===== config.mk =====
export PLATFORM = ihp-sg13g2
export DESIGN_NAME = sync_bus_rx_ctrl
export DESIGN_NICKNAME = d
export VERILOG_FILES = /design/src/rtl/sync_bus_rx_ctrl.sv
export SDC_FILE = /design/constraint.sdc
export NUM_CORES = 1
export LEC_CHECK = 0
export BUFFER_PORTS_ARGS = -buffer_cell sg13g2_buf_2
export CORE_MARGIN = 22
export CORE_UTILIZATION = 46
export DETAILED_ROUTE_END_ITERATION = 10
export GPL_TIMING_DRIVEN = 0
export PLACE_DENSITY = 0.78
export SYNTH_ARGS = -nofsm -noshare
export SYNTH_HDL_FRONTEND = slang
export SYNTH_SLANG_ARGS = --single-unit

===== constraint.sdc =====
create_clock -name clk -period 2.35 [get_ports clk]
set_clock_uncertainty 0.1 [all_clocks]
set_input_delay 0.47 -clock clk [delete_from_list [all_inputs] [get_ports clk]]
set_output_delay 0.47 -clock clk [all_outputs]
set_load 0.01 [all_outputs]

===== src/rtl/sync_bus_rx_ctrl.sv =====
// sync_bus_rx_ctrl: toggle-handshake receiver that synchronizes a foreign request,
// waits SETTLE enabled cycles, captures the bus, and acknowledges on consumer accept.
module sync_bus_rx_ctrl #(
   parameter int WIDTH  = 32,
   parameter int SETTLE = 2
) (
   input  logic             clk,
   input  logic             reset,
   input  logic             clk__enable,
   input  logic             req_toggle,
   input  logic [WIDTH-1:0] data_in,
   output logic             ack_toggle,
   output logic [WIDTH-1:0] data_out,
   output logic             data_valid,
   input  logic             data_ready,
   output logic             busy,
   output logic             overrun
);
   typedef enum logic [1:0] {S_IDLE, S_SETTLE, S_VALID} state_t;
   localparam logic [3:0] CNT_INIT = 4'(SETTLE - 1);
   (* ASYNC_REG = "TRUE", SHREG_EXTRACT = "NO" *) logic r_sync1;
   (* ASYNC_REG = "TRUE", SHREG_EXTRACT = "NO" *) logic r_req_s;
   logic             r_req_s_d;
   logic             r_req_seen;
   logic [3:0]       r_cnt;
   logic [WIDTH-1:0] r_data;
   logic             r_valid;
   logic             r_ack;
   logic             r_overrun;
   state_t           r_state;
   always_ff @(posedge clk or posedge reset) begin
      if (reset) begin
         r_sync1    <= 1'b0;
         r_req_s    <= 1'b0;
         r_req_s_d  <= 1'b0;
         r_req_seen <= 1'b0;
         r_cnt      <= 4'd0;
         r_data     <= '0;
         r_valid    <= 1'b0;
         r_ack      <= 1'b0;
         r_overrun  <= 1'b0;
         r_state    <= S_IDLE;
      end else if (clk__enable) begin
         r_sync1   <= req_toggle;
         r_req_s   <= r_sync1;
         r_req_s_d <= r_req_s;
         // a sender that toggles again before our ack is flagged but otherwise ignored
         if (r_state != S_IDLE && r_req_s != r_req_s_d)
            r_overrun <= 1'b1;
         case (r_state)
            S_IDLE:
               if (r_req_s != r_req_seen) begin
                  r_state <= S_SETTLE;
                  r_cnt   <= CNT_INIT;
               end
            S_SETTLE:
               if (r_cnt != 4'd0)
                  r_cnt <= r_cnt - 4'd1;
               else begin
                  r_data     <= data_in;
                  r_valid    <= 1'b1;
                  r_req_seen <= r_req_s;
                  r_state    <= S_VALID;
               end
            S_VALID:
               if (data_ready) begin
                  r_valid <= 1'b0;
                  r_ack   <= ~r_ack;
                  r_state <= S_IDLE;
               end
            default: r_state <= S_IDLE;
         endcase
      end
   end
   assign ack_toggle = r_ack;
   assign data_out   = r_data;
   assign data_valid = r_valid;
   assign overrun    = r_overrun;
   assign busy       = r_state != S_IDLE;
endmodule


### After elaboration in Yosys (flattened, before gate mapping)

Cells that the tools add are included.

| word-level totals | value |
|---|---|
| flip-flop bits (word level) | 45 |
| input bits | 37 |
| logic and storage cells | 43 |

| operators by class | value |
|---|---|
| add/sub/neg operators | 1 |
| eq/ne operators | 8 |
| multiplexer cells | 10 |
| bitwise gates (word level) | 2 |
| reduce and logical (&&, ||, !) cells | 12 |

Operator list:

| cell | number |
|---|---|
| 4-bit AND reduction | 3 |
| 4-bit two-way mux | 2 |
| 2-bit != test (second input constant) | 4 |
| 4-bit one-hot mux with 2 select lines | 1 |
| 2-bit two-way mux | 3 |
| 2-bit one-hot mux with 3 select lines | 1 |
| 3-bit AND reduction | 2 |
| 2-bit nonzero test | 3 |
| 4-bit nonzero test | 1 |
| 4-bit by 1-bit subtractor with 4-bit output (second input constant) | 1 |
| 2-bit by 1-bit == test with 1-bit output (second input constant) | 1 |
| 2-bit == test (second input constant) | 1 |
| 2-bit zero test | 1 |
| 1-bit two-way mux | 2 |
| 1-bit != test | 2 |
| 1-bit NOT | 2 |
| 1-bit one-hot mux with 2 select lines | 1 |
| 2-bit AND reduction | 1 |
| 1-bit logical AND | 1 |

### Logic depth before layout (Yosys ltp)

Gate-level depths: netlist (run 1).

| depth | value |
|---|---|
| depth in word-level cells | 3 |
| depth in mapped cells | 7 |
| gate-level depth less buffers | 3 |

### Least setup slack after synthesis (run 1)

No wires, ideal clock.

| timing | value |
|---|---|
| path type | in2reg |
| from | input port clk__enable |
| to | register r_data[0] (netlist: data_out[0]) |
| setup time | 0.122 ns |
| data arrival time | 1.167 ns |
| required time | 2.128 ns |
| slack | 0.961 ns |
| cell stages on the path | 7 |
| path buffers | 4 |
| cells stage by stage | buf_16 -> nand3b_1 -> buf_4 -> nor4_2 -> buf_8 -> buf_16 -> mux2_1 |

| between the ends | value |
|---|---|
| cells in the longest elaborated chain, start to end | 1 |

RTL lines:

| element | line | source |
|---|---|---|
| from (decl) | 9 | `input logic clk__enable,` |
| 3-bit AND reduction (no line) | -- |  |
| to (signal assigned) | 60 | `r_data <= data_in;` |
| to (decl) | 26 | `logic [WIDTH-1:0] r_data;` |

Every way passes these cells.
A chain may end at the register's enable or synchronous reset.

### Final worst setup path (run 1)

| timing | value |
|---|---|
| from | input port clk__enable |
| to | register r_data[2] (netlist: data_out[2]) |

The elaborated chain is that of the path after synthesis.

==> impl_metrics.env, run 1 <==
export IMPL_rrSetupSlack_ns=0.72
export IMPL_cts_root_buf="buf_4"
export IMPL_busiest_layer="Metal2"
export IMPL_via_per_inst=5.63
export IMPL_ys_ff_latch=45
export IMPL_syn_area_per_cell_um2=27.8
export IMPL_diodes=0
export IMPL_metal2_usage_pct=15.9
export IMPL_final_layout_size_suffix_gt1_share_pct=44.1
export IMPL_route_final_wire_length_um=6930
export IMPL_hold_depth=1
export IMPL_hold_path_end="overrun$_DFFE_PP0P_"
export IMPL_hp_start="overrun$_DFFE_PP0P_"
export IMPL_dpl_hpwl_um=5720
export IMPL_stdcell_count=222
export IMPL_grt_max_degree=9
export IMPL_post_cts_resized=0
export IMPL_critical_path_required_ns=2.35
export IMPL_netSwitchingFraction_pct=22.3
export IMPL_hold_viol=0
export IMPL_synth_nets=163
export IMPL_worst_slew_pin_slew_ns=0.395
export IMPL_relSlewSlack_pct=84.3
export IMPL_path_class="input pin to register"
export IMPL_metal2_length_um=4200
export IMPL_timing_rr_start="r_state[0]$_DFFE_PP0P_"
export IMPL_tns_ns=0
export IMPL_postCtsHoldBufs=0
export IMPL_area_growth_syn_to_layout_pct=25.2
export IMPL_io_buffers=71
export IMPL_antenna_found_initial=0
export IMPL_drc=0
export IMPL_cts_buffers=9
export IMPL_arrival_ns=1.71
export IMPL_cp_slowest_stage_delay_ns=0.22
export IMPL_grt_util_metal3_pct=7.59
export IMPL_power_frac_comb_pct=29.2
export IMPL_clkLatencyLatePin_ns=0.22
export IMPL_endpoint_kind="register"
export IMPL_cts_setup_buffers=0
export IMPL_p_int_mw=2.14
export IMPL_period_share_pct=72.8
export IMPL_dieArea_mm2=0.0173
export IMPL_maxSlewViolCount=0
export IMPL_nets=258
export IMPL_start_util_pct=48.6
export IMPL_rr_worst_depth=9
export IMPL_min_path_type="register to register"
export IMPL_io_pins=73
export IMPL_dieHeight_um=131
export IMPL_taps=0
export IMPL_wl_per_cell_um=31.2
export IMPL_yosysTopAreaCellShare_pct=62.8
export IMPL_pwr_share_clk_pct=11.1
export IMPL_critPathSlowestCell="mux2_1"
export IMPL_tritoncts="built"
export IMPL_drtPass1Iterations=4
export IMPL_synth_seq_area_share_pct=62.8
export IMPL_status="finished clean"
export IMPL_critPathLaunchType="input pin"
export IMPL_cts_sinks=45
export IMPL_htreeDepth=3
export IMPL_vias=1250
export IMPL_cp_cell_sequence="buf_16 -> buf_1 -> nand3b_1 -> buf_4 -> nor4_2 -> buf_8 -> buf_16 -> buf_1 -> mux2_1"
export IMPL_grt_pass1_vias=1379
export IMPL_rows=22
export IMPL_dp_cells=210
export IMPL_power_switching_mw=0.615
export IMPL_critPathMaxFanout=8
export IMPL_syn_area_mm2=0.00351
export IMPL_yosys_warnings=1
export IMPL_grt_pass1_wl_um=10300
export IMPL_grt_setup_unrepaired="no"
export IMPL_max_freq_mhz=585
export IMPL_grtUsageTotal_pct=5.63
export IMPL_die_x_um=131
export IMPL_reg2reg_to="data_out[2]$_DFFE_PP0P_"
export IMPL_synth_area_leaders="dfrbpq_1, mux2_1, buf_16"
export IMPL_grt_ovfl_total=0
export IMPL_grt_metal4_usage_pct=0.0805
export IMPL_p_leak_nw=213
export IMPL_ant_nets=0
export IMPL_drv_cap=0
export IMPL_drt_iter0_drc=39
export IMPL_gp_congestion=0.571
export IMPL_wl_metal4_um=132
export IMPL_synth_cell_types=26
export IMPL_wl_metal3_um=2590
export IMPL_drv_fanout=0
export IMPL_finalSetupViolations=0
export IMPL_clock_path_buffers=2
export IMPL_clk_pin_slew_worst_paths_ns=0.04
export IMPL_synth_top_area_cell="dfrbpq_1"
export IMPL_syn_inst=126
export IMPL_fin_crit_ns=1.71
export IMPL_power_density_mw_per_mm2=627
export IMPL_power_frac_seq_pct=59.7
export IMPL_coreArea_mm2=0.00722
export IMPL_ir_worst_vdd_mv=4.16
==> area by class of cell <==
class	instances	area, um^2
Timing Repair Buffer	84	738
Inverter	4	21.8
Clock buffer	9	131
Clock inverter	3	16.3
Multi-Input combinational cell	70	1040
Buffer	7	243
Sequential cell	45	2200
Fill cell	355	2830
==> flip-flops by register name (all words and copies together), names as in the netlist <==
name / flops
data_out: 32
r_cnt: 4
r_state: 2
ack_toggle: 1
data_valid: 1
overrun: 1
r_req_s: 1
r_req_s_d: 1
r_req_seen: 1
r_sync1: 1
==> stage by stage <==
stage | power (mW) | worst slack, ns | hold WS (ns) | utilization (%) | instance area, um^2
final | 2.76 | 0.640 | 0.188 | 60.8 | 4390
after global routing | 2.88 | 0.587 | 0.211 | 60.8 | 4390
after CTS | 2.79 | 0.653 | 0.191 | 60.8 | 4390
after detailed placement | 2.48 | 0.412 | 0.174 | 58.8 | 4250
after global placement | 2.42 | 0.524 | 0.166 | 57.5 | 4150
after floorplan | 2.11 | 0.787 | 0.181 | - | 3510
==> worst max-delay path by stage <==
stage                            from                  endpoint  slack (ns)  cells after the start
after floorplan                 reset    ack_toggle$_DFFE_PP0P_        0.79                      1
after global placement          reset    data_valid$_DFFE_PP0P_        0.52                      2
after detailed placement  clk__enable   data_out[4]$_DFFE_PP0P_        0.41                      9
after CTS                 clk__enable   data_out[4]$_DFFE_PP0P_        0.65                      9
after global routing      clk__enable  data_out[17]$_DFFE_PP0P_        0.59                      9
final                     clk__enable   data_out[2]$_DFFE_PP0P_        0.64                      9
==> per-layer routing <==
metal / vias to the layer above / part of all wire, %
Metal1: 671 / -
Metal2: 561 / 61
Metal3: 18 / 37
Metal4: 0 / 1.9
Metal5: - / 0
==> synth_stat cells <==
cell type and instances:
nand3_1 4, or3_1 1, nand3b_1 2, buf_16 4, a21o_1 2, nor2_1 1, mux2_1 29, nand2_1 1
and2_1 1, buf_8 2, nor2b_1 1, nor4_2 1, inv_1 4, nand2b_1 2, xor2_1 2, or2_2 1
xnor2_1 1, nor3_1 4, buf_4 1, nor4_1 1, or2_1 1, mux2_2 7, dfrbpq_1 45, a22oi_1 2
o21ai_1 4, or4_2 2
==> power by group through the flow <==
stage	logic [mW]	clock network (mW)	registers (mW)
after floorplan	0.430	0	1.68
after global placement	0.789	0	1.64
after detailed placement	0.826	0	1.65
after CTS	0.824	0.317	1.65
after global routing	0.872	0.344	1.67
final	0.806	0.306	1.64
==> cell usage in the layout (no fill, tap or decap), types with 2 or more instances in the layout <==
cell type / netlist / routed
a21o_1: 2 / 2
or4_2: 2 / 2
xor2_1: 2 / 2
inv_1: 4 / 7
a22oi_1: 2 / 2
dfrbpq_1: 45 / 45
buf_16: 4 / 4
buf_1: 0 / 13
buf_4: 1 / 10
mux2_1: 29 / 29
nor3_1: 4 / 4
nand3_1: 4 / 4
nand3b_1: 2 / 2
mux2_2: 7 / 7
buf_2: 0 / 71
nand2b_1: 2 / 2
o21ai_1: 4 / 4
buf_8: 2 / 2
==> cells by family (layout without fill, tap and decap cells) <==
kind of cell	count (synthesis)	count (layout)	synth area share [%]
AO/OA/AOI/OAI	8	8	2.38
XOR/XNOR	3	3	1.24
buffers and inverters	11	107	7.55
flip-flops	45	45	62.8
multiplexers	36	36	19.0
AND/OR/NAND/NOR	23	23	7.03
==> worst max-delay path, delay by kind of cell <==
family | cells | cell delay [ns]
AND/OR/NAND/NOR | 2 | 0.26
multiplexers | 1 | 0.22
buffers and inverters | 6 | 0.77
Note: power is estimated with default switching activity, not from simulation.
==> run 2: changes to the inputs <==
==> constraint.sdc (replaced) <==
create_clock -name clk -period 1.7 [get_ports clk]
set_clock_uncertainty 0.1 [all_clocks]
set_input_delay 0.34 -clock clk [delete_from_list [all_inputs] [get_ports clk]]
set_output_delay 0.34 -clock clk [all_outputs]
set_load 0.01 [all_outputs]
==> impl_metrics.env, run 2 (same netlist as run 1, synthesis figures left out) <==
export IMPL_start_util_pct=48.6
export IMPL_relSlewSlack_pct=84.1
export IMPL_grt_pass1_vias=1379
export IMPL_tritoncts="built"
export IMPL_drv_cap=0
export IMPL_fin_crit_ns=1.53
export IMPL_clk_pin_slew_worst_paths_ns=0.04
export IMPL_grt_pass1_wl_um=10300
export IMPL_dpl_hpwl_um=5720
export IMPL_final_layout_size_suffix_gt1_share_pct=45.5
export IMPL_die_x_um=131
export IMPL_worst_slew_pin_slew_ns=0.399
export IMPL_power_density_mw_per_mm2=867
export IMPL_final_common_cell="buf_2"
export IMPL_cts_buffers=9
export IMPL_period_share_pct=90.2
export IMPL_max_freq_mhz=652
export IMPL_hold_viol=0
export IMPL_largest_reg_flops=32
export IMPL_route_final_wire_length_um=6940
export IMPL_critPathMaxFanout=8
export IMPL_taps=0
export IMPL_placed_area_mm2=0.00425
export IMPL_layout_setup_ws_ns=0.167
export IMPL_clkLatencyLatePin_ns=0.22
export IMPL_coreArea_mm2=0.00722
export IMPL_vias=1249
export IMPL_wl_per_cell_um=31.3
export IMPL_diodes=0
export IMPL_io_buffers=71
export IMPL_cts_root_buf="buf_4"
export IMPL_n_fill_cell=353
export IMPL_clock_path_buffers=2
export IMPL_critical_path_required_ns=1.70
export IMPL_maxSlewViolCount=0
export IMPL_endpoint_kind="register"
export IMPL_postCtsHoldBufs=0
export IMPL_drc=0
export IMPL_ant_nets=0
export IMPL_grtUsageTotal_pct=5.63
export IMPL_cts_setup_buffers=0
export IMPL_grt_max_degree=9
export IMPL_status="finished clean"
export IMPL_grt_ovfl_total=0
export IMPL_min_path_type="register to register"
export IMPL_io_pins=73
export IMPL_path_class="register to register"
export IMPL_rows=22
export IMPL_via_per_inst=5.63
export IMPL_cts_sinks=45
export IMPL_grt_setup_unrepaired="no"
export IMPL_gp_congestion=0.571
export IMPL_htreeDepth=3
export IMPL_holdWs_ns=0.189
export IMPL_mostFrequentLayoutCells="buf_2, dfrbpq_1, mux2_1, buf_4, buf_1"
export IMPL_drt_iter0_drc=27
export IMPL_p_leak_nw=213
export IMPL_drtPass1Iterations=4
export IMPL_final_area_mm2=0.00440
export IMPL_area_growth_syn_to_layout_pct=25.4
export IMPL_dieArea_mm2=0.0173
export IMPL_finalSetupViolations=0
export IMPL_dieHeight_um=131
export IMPL_ir_worst_vdd_mv=8.10
export IMPL_tns_ns=0
export IMPL_pre_cts_slack_ns=-0.108
export IMPL_drv_fanout=0
export IMPL_antenna_found_initial=0
export IMPL_arrival_ns=1.54
export IMPL_critPathLaunchType="register"
export IMPL_nets=258
## run 2: cell types whose count changed in the layout (fill, tap and decap cells not counted)
cell and delta:
buf_2 +3, buf_1 -3
## run 2: critical path, stage by stage, from the launching register on
cell and delay (ns):
dfrbpq_1 0.19, buf_8 0.07, buf_1 0.14, nand3b_1 0.13
buf_4 0.12, nor4_2 0.12, buf_8 0.14, buf_16 0.08
buf_2 0.14, mux2_1 0.19
## run 2: what timing repair did
action / 4_1_cts / 5_1_grt
setup endpoints to repair: 0 / 13
hold endpoints to repair: 0 / 0
resized for setup: 0 / 3
## run 2: where the power goes
| group | total, mW | internal (mW) | switching [mW] |
|---|---|---|---|
| sequential | 2.27 | 2.08 | 0.190 |
| clock | 0.425 | 0.200 | 0.224 |
| combinational | 1.12 | 0.680 | 0.436 |
| total | 3.81 | 2.96 | 0.851 |
## run 2: final timing paths
path / slack [ns] / cells past startpoint / endpoint / from
min in group asynchronous: 0.38 / 3 / data_out[4]$_DFFE_PP0P_ / reset
setup / recovery: 0.17 / 9 / data_out[2]$_DFFE_PP0P_ / r_state[0]$_DFFE_PP0P_
max in group asynchronous: 0.61 / 5 / data_out[13]$_DFFE_PP0P_ / reset
setup reg to reg: 0.17 / 9 / data_out[2]$_DFFE_PP0P_ / r_state[0]$_DFFE_PP0P_
hold reg to reg: 0.19 / 1 / overrun$_DFFE_PP0P_ / overrun$_DFFE_PP0P_
hold / removal: 0.19 / 1 / overrun$_DFFE_PP0P_ / overrun$_DFFE_PP0P_
## run 2: layout make-up
cell class	instances	area (um^2)	share of cell area (%)
clock buffers	9	131	2.97
repair buffers	84	744	16.9
plain buffers	7	243	5.53
multi-input cells	70	1040	23.6
clock inverters	3	16.3	0.371
flip-flops and latches	45	2200	50.1
inverters	4	21.8	0.495
## run 2: metal layers
layer   GRT usage, %  vias to the layer above  routed length, um
Metal4        0.0805                        0                125
Metal2          15.9                      561               4220
Metal5             0                        -                  0
Metal1             -                      672                  -
Metal3          7.59                       16               2590
## run 2: stage by stage
step	util, %	power, mW	instances
floorplan	-	2.92	126
global placement	57.5	3.35	197
finish	60.9	3.81	222
global route	60.9	3.99	222
detailed placement	58.8	3.43	210
CTS	60.8	3.85	222
==> run 3: changes to the inputs <==
--- a/config.mk
+++ b/config.mk
@@ -5,6 +5,7 @@
 export SDC_FILE = /design/constraint.sdc
 export NUM_CORES = 1
 export LEC_CHECK = 0
+export ABC_AREA = 1
 export BUFFER_PORTS_ARGS = -buffer_cell sg13g2_buf_2
 export CORE_MARGIN = 22
 export CORE_UTILIZATION = 46
==> impl_metrics.env, run 3 <==
export IMPL_status="finished clean"
export IMPL_postCtsHoldBufs=0
export IMPL_endpoint_kind="register"
export IMPL_final_area_mm2=0.00446
export IMPL_period_share_pct=89.5
export IMPL_power_density_mw_per_mm2=806
export IMPL_cp_cell_sequence="inv_2 -> nor2_2 -> nand4_1 -> buf_4 -> buf_8 -> buf_1 -> buf_8 -> buf_1 -> o21ai_1"
export IMPL_mostFrequentLayoutCells="buf_2, nand2_1, inv_1, dfrbpq_1, o21ai_1"
export IMPL_clock_path_buffers=2
export IMPL_dieHeight_um=132
export IMPL_area_growth_syn_to_layout_pct=25.4
export IMPL_drv_fanout=0
export IMPL_final_common_cell="buf_2"
export IMPL_taps=0
export IMPL_drv_cap=0
export IMPL_p_leak_nw=223
export IMPL_vias=1555
export IMPL_gp_congestion=0.552
export IMPL_ant_nets=0
export IMPL_timing_rr_start="r_state[0]$_DFFE_PP0P_"
export IMPL_critPathLaunchType="register"
export IMPL_worst_slew_pin_slew_ns=0.270
export IMPL_cts_buffers=9
export IMPL_cts_setup_buffers=0
export IMPL_drt_iter0_drc=45
export IMPL_hold_viol=0
export IMPL_via_per_inst=5.03
export IMPL_ys_ff_latch=45
export IMPL_netSwitchingFraction_pct=25.2
export IMPL_htreeDepth=3
export IMPL_synth_area_leaders="dfrbpq_1, nand2_1, o21ai_1"
export IMPL_grt_pass1_vias=1653
export IMPL_tns_ns=0
export IMPL_io_buffers=71
export IMPL_critPathMaxFanout=8
export IMPL_rrSetupSlack_ns=0.18
export IMPL_start_util_pct=46.6
export IMPL_syn_area_mm2=0.00356
export IMPL_dieArea_mm2=0.0174
export IMPL_rows=23
export IMPL_largest_reg_flops=32
export IMPL_clk_pin_slew_worst_paths_ns=0.04
export IMPL_die_x_um=132
export IMPL_syn_inst=211
export IMPL_layout_setup_ws_ns=0.179
export IMPL_cts_root_buf="buf_4"
export IMPL_path_class="register to register"
export IMPL_syn_area_per_cell_um2=16.9
export IMPL_p_int_mw=2.69
export IMPL_max_freq_mhz=657
export IMPL_hp_start="data_in[30]"
export IMPL_synth_seq_area_share_pct=62.0
export IMPL_nets=345
export IMPL_critPathSlowestCell="dfrbpq_1"
export IMPL_yosysMostFrequentCell="nand2_1"
export IMPL_relSlewSlack_pct=89.2
export IMPL_critical_path_required_ns=1.70
export IMPL_grtUsageTotal_pct=5.88
export IMPL_pwr_share_clk_pct=11.7
export IMPL_diodes=0
export IMPL_maxSlewViolCount=0
export IMPL_tritoncts="built"
export IMPL_grt_pass1_wl_um=11000
export IMPL_fin_crit_ns=1.52
export IMPL_grt_setup_unrepaired="no"
export IMPL_total_power_mw=3.59
export IMPL_reg2reg_to="data_out[24]$_DFFE_PP0P_"
export IMPL_route_final_wire_length_um=7220
export IMPL_coreArea_mm2=0.00764
export IMPL_grt_ovfl_total=0
export IMPL_antenna_found_initial=0
export IMPL_hold_path_end="data_out[30]$_DFFE_PP0P_"
export IMPL_hold_depth=3
export IMPL_synth_nets=248
export IMPL_synth_cell_types=22
export IMPL_min_path_type="input pin to register"
export IMPL_power_frac_seq_pct=60.8
export IMPL_yosys_warnings=1
export IMPL_wl_per_cell_um=23.4
export IMPL_synth_common_cells="nand2_1, dfrbpq_1, inv_1"
export IMPL_arrival_ns=1.52
export IMPL_power_switching_mw=0.906
export IMPL_power_frac_comb_pct=27.5
export IMPL_yosysTopAreaCellShare_pct=62.0
export IMPL_rr_worst_depth=9
export IMPL_drtPass1Iterations=4
export IMPL_synth_top_area_cell="dfrbpq_1"
export IMPL_placed_area_mm2=0.00431
export IMPL_cts_sinks=45
export IMPL_ir_worst_vdd_mv=6.73
export IMPL_cp_slowest_stage_delay_ns=0.24
export IMPL_post_cts_resized=0
export IMPL_grt_max_degree=9
export IMPL_pre_cts_slack_ns=0.0745
export IMPL_clkLatencyLatePin_ns=0.23
export IMPL_io_pins=73
export IMPL_finalSetupViolations=0
export IMPL_drc=0
export IMPL_final_layout_size_suffix_gt1_share_pct=30.1
export IMPL_synth_top_flop_cell="dfrbpq_1"
export IMPL_dpl_hpwl_um=5820
-- run 3: changes by cell type after synthesis, moves of 2 or more --
cell     delta
o21ai_1    +32
mux2_1     -28
nand3_1     +4
nand2_1    +48
nor2_1      +3
a22oi_1     -2
buf_16      -4
buf_2       +5
a21oi_1     +2
inv_1      +38
nor3_1      -3
or4_2       -2
mux2_2      -7
a21o_1      -2
-- run 3: worst max path at each step --
stage,startpoint,slack [ns],depth (start not counted),to
2_1_floorplan,reset,0.27,1,ack_toggle$_DFFE_PP0P_
3_3_place_gp,reset,-0.08,2,data_out[14]$_DFFE_PP0P_
3_5_place_dp,clk__enable,0.07,8,data_out[20]$_DFFE_PP0P_
4_1_cts,r_state[0]$_DFFE_PP0P_,0.11,9,data_out[20]$_DFFE_PP0P_
5_1_grt,r_state[0]$_DFFE_PP0P_,0.06,9,data_out[18]$_DFFE_PP0P_
6_report,r_state[0]$_DFFE_PP0P_,0.18,9,data_out[24]$_DFFE_PP0P_
-- run 3: logic make-up after synthesis --
kind of cell / Yosys count / share of synthesized area [%]
AO/OA/AOI/OAI: 38 / 9.69
XOR/XNOR: 4 / 1.63
buffers and inverters: 52 / 10.3
flip-flops: 45 / 62.0
multiplexers: 1 / 0.510
AND/OR/NAND/NOR: 71 / 15.9
-- run 3: area by class of cell --
type                       count  area [um^2]
inverter                      43          236
fill                         419         3180
multi-input combinational    114          985
sequential                    45         2200
clock buffer                   9          131
timing repair buffer          86          755
clock inverter                 3         16.3
buffer                         9          131
-- run 3: layer usage --
metal   wire length, um  up-vias  share of wire [%]  global-route usage [%]
Metal1                -      875                  -                       -
Metal2             3810      672                 53                    14.3
Metal3             3390        8                 47                    9.74
Metal4               23        0               0.32                       0
Metal5                0        -                  0                       0
-- run 3: worst max-delay path: cells and delay by family (launching register included) --
kind	cells	cell delay, ns
AOI/OAI and AO/OA	1	0.11
DFF	1	0.24
buffers and inverters	6	0.67
and+or+nand+nor	2	0.27
-- run 3: through the flow --
step	hold slack, ns	cells	util, %
2_1_floorplan	0.168	211	-
3_3_place_gp	0.167	282	55.0
3_5_place_dp	0.170	297	56.4
4_1_cts	0.177	309	58.4
5_1_grt	0.162	309	58.4
6_report	0.181	309	58.4
-- run 3: power by group through the flow --
| stage | logic [mW] | registers [mW] | clock network, mW |
|---|---|---|---|
| 2_1_floorplan | 0.486 | 2.25 | 0 |
| 3_3_place_gp | 0.958 | 2.19 | 0 |
| 3_5_place_dp | 1.02 | 2.20 | 0 |
| 4_1_cts | 1.01 | 2.19 | 0.436 |
| 5_1_grt | 1.11 | 2.22 | 0.471 |
| 6_report | 0.987 | 2.19 | 0.422 |
